==> config.mk <==
export PLATFORM = ihp-sg13g2
export DESIGN_NAME = countdown_timer
export DESIGN_NICKNAME = d
export VERILOG_FILES = /design/src/rtl/timer_pkg.sv /design/src/rtl/timer_prescaler.sv /design/src/rtl/countdown_timer.sv
export SDC_FILE = /design/constraint.sdc
export NUM_CORES = 1
export LEC_CHECK = 0
export BUFFER_PORTS_ARGS = -buffer_cell sg13g2_buf_2
export CAP_MARGIN = 20
export CORE_MARGIN = 24
export CORE_UTILIZATION = 30
export DETAILED_ROUTE_END_ITERATION = 7
export PLACE_DENSITY = 0.54
export SLEW_MARGIN = 10
export SYNTH_ARGS = -nofsm -noshare
export SYNTH_HDL_FRONTEND = slang
export SYNTH_SLANG_ARGS = --single-unit
export TNS_END_PERCENT = 5
==> constraint.sdc <==
create_clock -name clk -period 1.9 [get_ports clk]
set_input_delay 0.38 -clock clk [delete_from_list [all_inputs] [get_ports clk]]
set_output_delay 0.38 -clock clk [all_outputs]
set_load 0.02 [all_outputs]
==> src/rtl/timer_pkg.sv <==
// Shared timer definitions: FSM state encoding and a counter-width helper.
// Reused by the up counter and the countdown timer.
package timer_pkg;

  typedef enum logic [1:0] {
    IDLE  = 2'b00,
    RUN   = 2'b01,
    PAUSE = 2'b10,
    DONE  = 2'b11
  } timer_state_t;

  function automatic int unsigned cnt_width(input int unsigned n);
    return (n > 1) ? $clog2(n) : 1;
  endfunction

endpackage

==> src/rtl/timer_prescaler.sv <==
// Divides advancing cycles by PRESCALE; tick is high on the last advancing cycle of each period.
// Combinational tick, registered phase counter; clr wins over adv.
module timer_prescaler
  import timer_pkg::*;
#(
  parameter int unsigned PRESCALE = 1
) (
  input  logic clk,
  input  logic reset,
  input  logic clr,
  input  logic adv,
  output logic tick
);

  localparam int unsigned   PW   = cnt_width(PRESCALE);
  localparam logic [PW-1:0] LAST = PW'(PRESCALE - 1);

  logic [PW-1:0] phase;

  assign tick = adv && (phase == LAST);

  always_ff @(posedge clk or negedge reset) begin
    if (!reset) begin
      phase <= '0;
    end else if (clr) begin
      phase <= '0;
    end else if (adv) begin
      phase <= tick ? '0 : phase + PW'(1);
    end
  end

endmodule

==> src/rtl/countdown_timer.sv <==
// Loadable down-counting timer with pause/resume, one-cycle done pulse and optional auto-reload.
// Edge priority is load > pause > start; count/done are registered, busy/expired decode the state register.
module countdown_timer
  import timer_pkg::*;
#(
  parameter int unsigned WIDTH    = 4,
  parameter int unsigned PRESCALE = 1
) (
  input  logic             clk,
  input  logic             reset,
  input  logic             enable,
  input  logic             load,
  input  logic [WIDTH-1:0] load_value,
  input  logic             start,
  input  logic             pause,
  input  logic             auto_reload,
  output logic [WIDTH-1:0] count,
  output logic             busy,
  output logic             done,
  output logic             expired
);

  timer_state_t     state;
  logic [WIDTH-1:0] reload_val;
  logic             tick;
  logic             go;
  logic             pre_clr;
  logic             pre_adv;

  assign go      = (state == IDLE) && start && !pause && (count != '0);
  assign pre_clr = load || go;
  // The prescaler must not move on an edge whose tick would be discarded.
  assign pre_adv = (state == RUN) && enable && !load && !pause;

  timer_prescaler #(.PRESCALE(PRESCALE)) u_prescaler (
    .clk   (clk),
    .reset (reset),
    .clr   (pre_clr),
    .adv   (pre_adv),
    .tick  (tick)
  );

  always_ff @(posedge clk or negedge reset) begin
    if (!reset) begin
      state      <= IDLE;
      count      <= '0;
      reload_val <= '0;
      done       <= 1'b0;
    end else begin
      done <= 1'b0;
      if (load) begin
        state      <= IDLE;
        count      <= load_value;
        reload_val <= load_value;
      end else begin
        case (state)
          IDLE: begin
            if (go) state <= RUN;
          end
          RUN: begin
            if (pause) begin
              state <= PAUSE;
            end else if (tick) begin
              if (count == WIDTH'(1)) begin
                done <= 1'b1;
                if (auto_reload) begin
                  count <= reload_val;
                end else begin
                  count <= '0;
                  state <= DONE;
                end
              end else begin
                count <= count - WIDTH'(1);
              end
            end
          end
          PAUSE: begin
            if (start && !pause) state <= RUN;
          end
          default: begin
            count <= '0;
          end
        endcase
      end
    end
  end

  assign busy    = (state == RUN) || (state == PAUSE);
  assign expired = (state == DONE);

endmodule
==> After elaboration in Yosys (flattened, before gate mapping) <==
Index checks and enable logic that the tools add are counted.
{ "totals": {"register_bits": 12, "elab_cells": 61, "in_bits": 11, "out_inout_bits": 7} }
{ "classes": {"eq_ne": 12, "bitwise_logic": 1, "reduce_logical": 19, "add_sub_neg": 2, "mux": 22} }
{ "ops": {"columns": ["cell", "n"], "rows": [
  ["two-way mux 4 bit", 5],
  ["two-way mux 2 bit", 7],
  ["inequality test 3 bit (second input constant)", 3],
  ["logical AND 1 bit", 8],
  ["two-way mux 1 bit", 8],
  ["inequality test 4 bit (second input constant)", 2],
  ["one-hot mux 4 bit (2 select lines)", 1],
  ["nonzero test 4 bit", 2],
  ["one-hot mux 2 bit (3 select lines)", 1],
  ["AND reduction 6 bit", 1],
  ["equality test 2 bit (second input constant)", 2],
  ["equality test 4 x 1 -> 1 bit (second input constant)", 1],
  ["inequality test 4 x 3 -> 1 bit (second input constant)", 1],
  ["subtractor 4 x 1 -> 4 bit (second input constant)", 1],
  ["inequality test 3 x 2 -> 1 bit (second input constant)", 1],
  ["AND reduction 3 bit", 1],
  ["equality test 2 x 1 -> 1 bit (second input constant)", 1],
  ["logical NOT 1 bit", 2],
  ["logical NOT 2 bit", 1],
  ["logical OR 1 bit", 2],
  ["inequality test 2 x 1 -> 1 bit (second input constant)", 1],
  ["nonzero test 2 bit", 1],
  ["OR reduction 2 bit", 1],
  ["adder 1 bit (second input constant)", 1],
  ["NOT 1 bit", 1]
]} }

==> Depth between registers and ports, before layout <==
Gate-level depths: netlist of run 1.
{ "depth": {"depth_word": 9, "depth_mapped": 5, "mapped_depth_nobuf": 4} }

==> Modules after synthesis <==
A second synthesis of run 1 with hierarchy kept.
{ "hier_totals": {"cells_unflattened": 82, "area_unflattened_um2": 1273.5} }
{ "modules_own_cells": {"columns": ["module", "seq_area_each_um2", "instances", "area_each_um2", "cells_per_inst"], "rows": [
  ["countdown_timer", 538.9, 1, 1191.9, 78],
  ["timer_prescaler", 49.0, 1, 81.6, 4]
]} }

==> Least setup slack after synthesis of run 1 <==
Ideal clock, no wire load.
{ "synth_path": {"path_kind": "input-to-reg", "from": "in load", "to": "reg count[1]", "t_required_ns": 1.775, "setup_time_ns": 0.125, "t_arrival_ns": 0.829, "path_buffers": 2, "stages": 4, "path_slack_ns": 0.947, "path_cell_list": "buf_2 > buf_2 > a221oi_1 > o21ai_1"} }
{ "synth_between": {"elab_chain_len": 6, "elab_cells_between_ends": 9, "cone_classes": "eq/ne: 3; mux: 1; reduce/logical: 5"} }
{ "synth_lines": {"columns": ["element", "line_no", "source"], "rows": [
  ["start: declaration", "countdown_timer.sv:12", "input logic load,"],
  ["logical NOT 1 bit", "countdown_timer.sv:33", "assign pre_adv = (state == RUN) && enable && !load && !pause;"],
  ["logical AND 1 bit (2 in series)", "countdown_timer.sv:33", null],
  ["logical AND 1 bit", "timer_prescaler.sv:20", "assign tick = adv && (phase == LAST);"],
  ["inequality test 3 x 2 -> 1 bit (no line)", null, null],
  ["AND reduction 3 bit (no line)", null, null],
  ["end signal: assignment", "countdown_timer.sv:53", "count <= load_value;"],
  ["end signal: assignment", "countdown_timer.sv:67", "count <= reload_val;"],
  ["end signal: assignment", "countdown_timer.sv:73", "count <= count - WIDTH'(1);"],
  ["end: declaration", "countdown_timer.sv:17", "output logic [WIDTH-1:0] count,"]
]} }
Several ways; a longest one is shown, not always the timed one.
A chain may end at the register's enable or synchronous reset.

==> Worst setup path in the final report of run 1 <==
{ "layout_path": {"from": "reg state[0]", "to": "out expired"} }
{ "layout_between": {"elab_chain_len": 1} }
{ "layout_lines": {"columns": ["element", "line_no", "source"], "rows": [
  ["start: declaration", "countdown_timer.sv:23", "timer_state_t state;"],
  ["start signal: assignment", "countdown_timer.sv:45", "state <= IDLE;"],
  ["start signal: assignment", "countdown_timer.sv:52", "state <= IDLE;"],
  ["start signal: assignment", "countdown_timer.sv:58", "if (go) state <= RUN;"],
  ["equality test 2 bit", "countdown_timer.sv:89", "assign expired = (state == DONE);"],
  ["end: declaration", "countdown_timer.sv:20", "output logic expired"]
]} }
Every way passes these cells.

==> impl_metrics.py, run 1 <==
metrics = {
    "synth": {
        "yosysWarnings": 1,
        "syn_nets": 83,
        "syn_inst": 72,
        "synthDistinctLibCells": 24,
        "synth_top_area_share_pct": 47.2,
        "ys_seq_area_share_pct": 47.2,
        "synth_area_mm2": 0.00124,
        "synth.avg_cell_area_um2": 17.3,
        "synth_seq_cells": 12,
        "synth_ff_type": "dfrbpq_1",
        "yosysTopAreaCell": "dfrbpq_1",
        "synth.area.top_cells": "dfrbpq_1 (47%), o21ai_1 (7.3%), a221oi_1 (5.8%)",
    },
    "die": {
        "dieArea_mm2": 0.0126,
        "initial_core_util_pct": 32.0,
        "die_height_um": 112,
        "io_pins": 18,
        "tap_cells": 0,
        "rows": 16,
        "fp.dieW_um": 112,
        "design.core.area_mm2": 0.00389,
    },
    "drt": {
        "first_pass_iters": 4,
        "viasPerCell": 6.34,
        "wl_per_cell_um": 28.2,
        "postRouteAntennaNets": 0,
        "first_iter_violations": 45,
        "vias": 590,
        "drc": 0,
        "wirelength_um": 2620,
    },
    "power": {
        "p_sw_share_pct": 20.5,
        "clock_power_share_pct": 16.0,
        "p_int_uw": 425,
        "combPwrFrac_pct": 14.5,
        "p_seq_share_pct": 69.5,
        "peakVddDrop_uv": 2250,
        "power_switching_uw": 110,
        "power.leakage_uw": 0.158,
        "power_per_cell_area_mw_per_mm2": 374,
    },
    "clock_network": {
        "cts_tree": "built",
        "numCtsBuffers": 3,
        "cts_root_buffer": "buf_2",
        "holdBufCountCts": 0,
        "clock-sinks": 12,
        "htreeDepth": 1,
        "ctsResizeCount": 0,
        "clk-insertion-delay-late_ns": 0.18,
        "clk_pin_slew_ns": 0.06,
        "clk_path_buf_depth": 2,
        "cts_setup_buffers": 0,
    },
    "timing": {
        "hold_violations": 0,
        "tns_ns": 0,
        "fin_crit_sh_pct": 57.8,
        "rsz0062_at_grt": "no",
        "skew_ns": 0.00966,
        "drv_fanout": 0,
        "max-slew-margin-rel_pct": 91.3,
        "worst_slack_ns": 0.803,
        "fmax_ghz": 0.911,
        "tightest_slew_ns": 0.219,
        "fin_crit_ns": 1.10,
        "setup_violations": 0,
        "slew_violations": 0,
    },
    "worst_setup_path": {
        "r2r.worst_path.cells": 4,
        "start_kind": "flop",
        "arrival_ns": 0.72,
        "max_stage_delay_ns": 0.28,
        "cp.required_ns": 1.52,
        "cp_cell_sequence": "inv_1 > nor2_1 > buf_2",
        "cp-end-kind": "primary output",
        "worst-path-max-fanout": 8,
        "critPathSlowestCell": "dfrbpq_1",
        "crit_type": "reg2out",
    },
    "grt": {
        "grt_pass1_vias": 627,
        "grt_pass1_wl_um": 4080,
        "grt_usage_pct": 3.07,
        "grt_overflow_total": 0,
        "grt_start_max_net_pins": 9,
        "antenna_found_initial": 0,
    },
    "worst_hold_path": {
        "hold_class": "reg2reg",
        "worstHoldPathCells": 2,
    },
    "cells_and_area": {
        "drive_gt1_share_pct": 28.0,
        "nNetsFinal": 106,
        "final_cell_mix": "buf_2 (20), dfrbpq_1 (12), o21ai_1 (10)",
        "areaGrowthSynthToFinish_pct": 14.9,
        "final_common_cell": "buf_2",
        "fin_cells": 93,
        "diodes": 0,
        "final_core_util_pct": 36.8,
    },
    "status": {
        "status": "completed",
    },
    "place": {
        "portBuffers": 17,
        "dp.cells": 90,
        "place.gp.congestion": 0.507,
        "dp_slack_ns": 0.723,
        "dp_hpwl_um": 2020,
    },
    "run": {
        "drv_cap": 0,
    },
}
-- power groups by stage --
stage	Clock (uW)	Sequential, uW	Combinational, uW
3_3_place_gp	0	378	78.7
4_1_cts	89.8	371	79.3
2_1_floorplan	0	380	44.8
5_1_grt	99.7	373	87.2
6_report	85.5	372	77.8
3_5_place_dp	0	378	78.5
-- logic make-up after synthesis --
group / share of synthesized area (%)
buf+inv: 3.64
xor+xnor: 1.17
flops: 47.2
compound gates: 20.6
mux: 5.83
simple gates: 21.6
-- critical path: cells and delay by family, from the launching register on --
kind / cells / cell delay [ns]
AND/OR/NAND/NOR: 1 / 0.07
flip-flops: 1 / 0.28
buffers and inverters: 2 / 0.19
-- final timing paths --
kind / from / to / slack [ns]
setup reg to reg: count[0] / count[1] / 0.92
max in group asynchronous: reset / count[1] / 1.20
min in group asynchronous: reset / reload_val[0] / 0.43
hold / removal: u_prescaler.phase / u_prescaler.phase / 0.30
setup / recovery: state[0] / expired / 0.80
hold reg to reg: u_prescaler.phase / u_prescaler.phase / 0.30
-- flip-flops by register name, indices dropped and copies added, names as in the netlist --
name,flops
count,4
done,1
reload_val,4
state,2
u_prescaler.phase,1
-- layer usage --
layer   part of all wire, %  up-vias  track usage, %  wire length (um)
Metal1                    -      316               -                 -
Metal3                   43        8            4.88              1140
Metal4                  1.5        0               0                40
Metal2                   55      266            7.75              1440
Metal5                    0        -               0                 0
-- synthesized netlist by cell type (2+ instances only) --
cell / number
a221oi_1: 5
and2_1: 3
o21ai_1: 10
inv_1: 5
buf_2: 2
nor2_1: 3
a21o_1: 4
mux2_1: 4
dfrbpq_1: 12
nor4_2: 2
nor3_1: 7
a21oi_1: 3
-- stage by stage --
stage          hold slack [ns]  total power (uW)  area, um2
2_1_floorplan            0.264               425       1240
4_1_cts                  0.302               540       1430
6_report                 0.297               535       1430
3_3_place_gp             0.286               457       1400
5_1_grt                  0.324               560       1430
3_5_place_dp             0.283               457       1400
-- final cells by class --
cell class / instances / area, um2
Multi-Input combinational cell: 53 / 611
Fill cell: 261 / 2460
Sequential cell: 12 / 588
Inverter: 5 / 27.2
Clock buffer: 3 / 27.2
Timing Repair Buffer: 20 / 176
(Power assumes the default switching activity.)
==> run 2: changes to the inputs <==
Settings changed: PLACE_DENSITY 0.54 to 0.56.
Clock period 1.9 ns to 0.9 ns, I/O delays scaled along.
==> run 2 against run 1 <==
Compared with the run above: setup slack got worse by 0.79 ns; critical path depth increased by 2; utilization increased by 6.3 points; largest power group unchanged; highest routed layer unchanged; cell count increased by 20%.
==> impl_metrics.py, run 2 (synthesis gave the netlist of run 1 again) <==
metrics = {
    "timing": {
        "fmax_ghz": 1.12,
        "fin_crit_sh_pct": 98.8,
        "fin_crit_ns": 0.889,
        "setup_violations": 0,
        "slew_violations": 0,
        "drv_fanout": 0,
        "worst_slack_ns": 0.0108,
        "max-slew-margin-rel_pct": 92.0,
        "skew_ns": 0.00365,
        "hold_violations": 0,
        "tightest_slew_ns": 0.201,
        "rsz0062_at_grt": "yes",
    },
    "worst_hold_path": {
        "hold_class": "in2reg",
    },
    "clock_network": {
        "clk_pin_slew_ns": 0.07,
        "numCtsBuffers": 3,
        "clk_path_buf_depth": 2,
        "cts_root_buffer": "buf_2",
        "htreeDepth": 1,
        "clk-insertion-delay-late_ns": 0.17,
        "holdBufCountCts": 0,
        "cts_tree": "built",
        "clock-sinks": 12,
    },
    "die": {
        "tap_cells": 0,
        "io_pins": 18,
        "fp.dieW_um": 112,
        "initial_core_util_pct": 32.0,
        "rows": 16,
        "die_height_um": 112,
        "design.core.area_mm2": 0.00389,
        "dieArea_mm2": 0.0126,
    },
    "worst_setup_path": {
        "max_stage_delay_ns": 0.22,
        "crit_type": "reg2reg",
        "cp_cell_sequence": "buf_1 > nor4_2 > or3_1 > a21oi_1 > nor3_2",
        "path_buf_inv": 1,
        "cp.required_ns": 0.95,
        "arrival_ns": 0.94,
        "critPathSlowestCell": "dfrbpq_2",
        "cp-end-kind": "flop",
        "worst-path-max-fanout": 4,
        "start_kind": "flop",
        "critPathTopFamily": "simple AND/OR/NAND/NOR gates",
    },
    "cells_and_area": {
        "fin_cells": 112,
        "drive_gt1_share_pct": 40.2,
        "diodes": 0,
        "largestRegisters": "count (4), reload_val (4), state (2)",
        "final_common_cell": "buf_2",
        "areaGrowthSynthToFinish_pct": 34.5,
        "final_cell_mix": "buf_2 (24), buf_1 (14), o21ai_1 (10)",
        "nNetsFinal": 125,
    },
    "power": {
        "power_per_cell_area_mw_per_mm2": 704,
        "power.leakage_uw": 0.146,
        "peakVddDrop_uv": 5520,
    },
    "grt": {
        "antenna_found_initial": 0,
        "grt_overflow_total": 0,
        "grt_pass1_vias": 689,
        "grt_pass1_wl_um": 4180,
        "grt_start_max_net_pins": 8,
        "grt_usage_pct": 3.02,
    },
    "drt": {
        "vias": 674,
        "wirelength_um": 2760,
        "drc": 0,
        "first_pass_iters": 4,
        "postRouteAntennaNets": 0,
        "first_iter_violations": 48,
        "wl_per_cell_um": 24.7,
        "viasPerCell": 6.02,
    },
    "place": {
        "dp.cells": 98,
        "dp_slack_ns": 0.0223,
        "dp_hpwl_um": 2080,
        "portBuffers": 17,
        "place.gp.congestion": 0.495,
    },
    "status": {
        "status": "completed",
    },
    "run": {
        "drv_cap": 0,
    },
}
==> run 2: changes by cell type in the layout (fill, tap and decap cells not counted), moves of 2 or more <==
cell      delta
buf_1       +11
dfrbpq_1     -6
dfrbpq_2     +6
buf_2        +4
buf_8        +4
nor3_1       -2
nor3_2       +2
==> run 2: where the power goes <==
group          total [uW]  switching, uW  internal [uW]
combinational         222            114            108
clock                 174            107           66.9
sequential            782           19.9            763
total                1180            241            937
==> run 2: path summary, 6_finish.rpt <==
kind	slack, ns	from	endpoint	cells past startpoint
worst max register to register	0.01	count[3]	u_prescaler.phase	5
min in group asynchronous	0.25	reset	reload_val[3]	1
max in group asynchronous	0.48	reset	done	2
worst min register to register	0.33	u_prescaler.phase	u_prescaler.phase	2
worst min-delay path	0.19	load	u_prescaler.phase	2
worst max-delay path	0.01	count[3]	u_prescaler.phase	5
==> run 2: what timing repair did <==
| item | in CTS | in global routing |
|---|---|---|
| setup buffers | 1 | 10 |
| resized for setup | 5 | 13 |
| pin swaps | 0 | 10 |
| hold endpoints to repair | 0 | 0 |
| setup endpoints to repair | 4 | 8 |
==> run 2: per-layer routing <==
metal | track usage, % | wire length, um | vias up
Metal1 | - | - | 361
Metal2 | 6.56 | 1350 | 296
Metal3 | 5.60 | 1330 | 17
Metal4 | 0 | 82 | 0
Metal5 | 0 | 0 | -
==> run 2: cell type report <==
cell class / count / area, um2
sequential: 12 / 599
clock buffer: 3 / 27.2
timing repair buffer: 39 / 386
multi-input combinational: 53 / 633
inverter: 5 / 29.0
fill: 252 / 2220
==> run 2: metrics by stage <==
stage	hold slack, ns	util (%)	cell area, um2	setup TNS, ns	power, uW
floorplan	0.264	-	1240	0	896
global placement	0.288	37.7	1470	0	978
detailed placement	0.289	37.7	1470	0	978
CTS	0.184	38.9	1510	0	1150
global route	0.186	43.1	1670	-0.281	1230
finish	0.192	43.1	1670	0	1180
==> run 3: changes to the inputs <==
Settings changed: PLACE_DENSITY 0.56 to not set, PLACE_DENSITY_LB_ADDON set to 0.25.
==> run 3 against run 2 <==
Compared with the run above: flip-flop and latch count is the same; largest cell class unchanged; sequential share of layout area increased by 2.8 points; clock skew hardly changed; highest routed layer unchanged; die area did not move; largest power group unchanged.
==> impl_metrics.py, run 3 (synthesis gave the netlist of run 1 again) <==
metrics = {
    "clock_network": {
        "cts_root_buffer": "buf_2",
        "clk_path_buf_depth": 2,
        "htreeDepth": 1,
        "clock-sinks": 12,
        "cts_tree": "built",
        "clk_pin_slew_ns": 0.07,
        "numCtsBuffers": 3,
        "clk-insertion-delay-late_ns": 0.17,
    },
    "place": {
        "portBuffers": 17,
        "place.gp.congestion": 0.500,
        "dp_hpwl_um": 2070,
        "dpl_cell_area_mm2": 0.00146,
    },
    "die": {
        "die_height_um": 112,
        "initial_core_util_pct": 32.0,
        "rows": 16,
        "design.core.area_mm2": 0.00389,
        "fp.dieW_um": 112,
        "io_pins": 18,
        "tap_cells": 0,
        "dieArea_mm2": 0.0126,
    },
    "timing": {
        "tightest_slew_ns": 0.194,
        "fin_crit_ns": 0.897,
        "setup_violations": 0,
        "fmax_ghz": 1.12,
        "slew_violations": 0,
        "rsz0062_at_grt": "yes",
        "drv_fanout": 0,
        "tns_ns": 0,
        "hold_violations": 0,
        "skew_ns": 0.00349,
        "fin_crit_sh_pct": 99.6,
        "max-slew-margin-rel_pct": 92.3,
    },
    "power": {
        "clock_power_share_pct": 15.2,
        "power.leakage_uw": 0.153,
        "p_sw_share_pct": 20.4,
        "p_seq_share_pct": 67.6,
        "combPwrFrac_pct": 17.2,
        "p_int_uw": 923,
        "peakVddDrop_uv": 3650,
        "power_switching_uw": 237,
        "power_per_cell_area_mw_per_mm2": 748,
    },
    "drt": {
        "wl_per_cell_um": 25.8,
        "viasPerCell": 6.13,
        "drc": 0,
        "first_pass_iters": 4,
        "postRouteAntennaNets": 0,
        "wirelength_um": 2680,
        "first_iter_violations": 37,
        "vias": 637,
    },
    "cells_and_area": {
        "nNetsFinal": 117,
        "fillerInstances": 249,
        "final_common_cell": "buf_2",
        "areaGrowthSynthToFinish_pct": 24.6,
        "final_cell_mix": "buf_2 (22), buf_1 (11), o21ai_1 (10)",
        "drive_gt1_share_pct": 35.6,
        "largestRegisters": "count (4), reload_val (4), state (2)",
        "final_cell_area_mm2": 0.00155,
        "diodes": 0,
    },
    "grt": {
        "grt_pass1_vias": 674,
        "antenna_found_initial": 0,
        "grt_pass1_wl_um": 4230,
        "grt_usage_pct": 3.13,
        "grt_overflow_total": 0,
        "grt_start_max_net_pins": 9,
    },
    "worst_setup_path": {
        "worst-path-max-fanout": 3,
        "crit_type": "reg2reg",
        "start_kind": "flop",
        "reg2reg_slack_ns": 0.003,
        "cp.required_ns": 0.95,
        "cp-end-kind": "flop",
        "arrival_ns": 0.94,
    },
    "run": {
        "drv_cap": 0,
    },
    "status": {
        "status": "completed",
    },
    "worst_hold_path": {
        "hold_class": "in2reg",
    },
}
==> run 3: cell types whose count changed in the layout (fill, tap and decap cells not counted), sizes merged <==
cell	before	now
buf	42	34
==> run 3: final cells by class <==
type                       instances  area [um2]  area share (%)
sequential                        12         599            38.6
inverter                           5        27.2            1.75
clock buffer                       3        27.2            1.75
multi-input combinational         53         622            40.1
timing repair buffer              31         276            17.8
==> run 3: worst paths after layout <==
check | start | endpoint | depth (start not counted)
setup / recovery | count[3] | count[1] | 4
setup reg to reg | count[3] | count[1] | 4
max in group asynchronous | reset | state[0] | 2
hold reg to reg | u_prescaler.phase | u_prescaler.phase | 2
hold / removal | load_value[3] | reload_val[3] | 2
min in group asynchronous | reset | count[2] | 1
==> run 3: critical path, stage by stage, from the launching register on <==
cell      delay [ns]
dfrbpq_2        0.21
or2_1           0.13
nor4_2          0.20
a221oi_1        0.14
o21ai_1         0.10
==> run 3: power by group through the flow <==
stage	logic [uW]	clock network [uW]	registers [uW]
2_1_floorplan	94.7	0	802
3_3_place_gp	183	0	792
3_5_place_dp	181	0	792
4_1_cts	188	181	780
5_1_grt	222	202	787
6_report	199	176	785
==> run 3: through the flow <==
stage	cells	hold slack, ns	setup WS (ns)	utilization, %	power [uW]
floorplan	72	0.264	0.0363	-	896
global placement	98	0.285	-0.0196	37.6	975
detailed placement	98	0.280	-0.0275	37.6	973
CTS	101	0.202	0.00422	38.5	1150
global route	104	0.200	-0.0673	39.9	1210
finish	104	0.208	0.00339	39.9	1160
==> run 3: repair_timing <==
action                     in CTS  in global routing
setup buffers                   1                  3
pin swaps                       1                  7
resized for setup               3                  7
hold buffers                    0                  0
setup endpoints to repair       3                  8
==> run 3: metal layers <==
| layer | up-vias | wire length (um) | track usage, % |
|---|---|---|---|
| Metal1 | 338 | - | - |
| Metal2 | 277 | 1420 | 8.13 |
| Metal3 | 22 | 1120 | 4.71 |
| Metal4 | 0 | 137 | 0.114 |
| Metal5 | - | 0 | 0 |
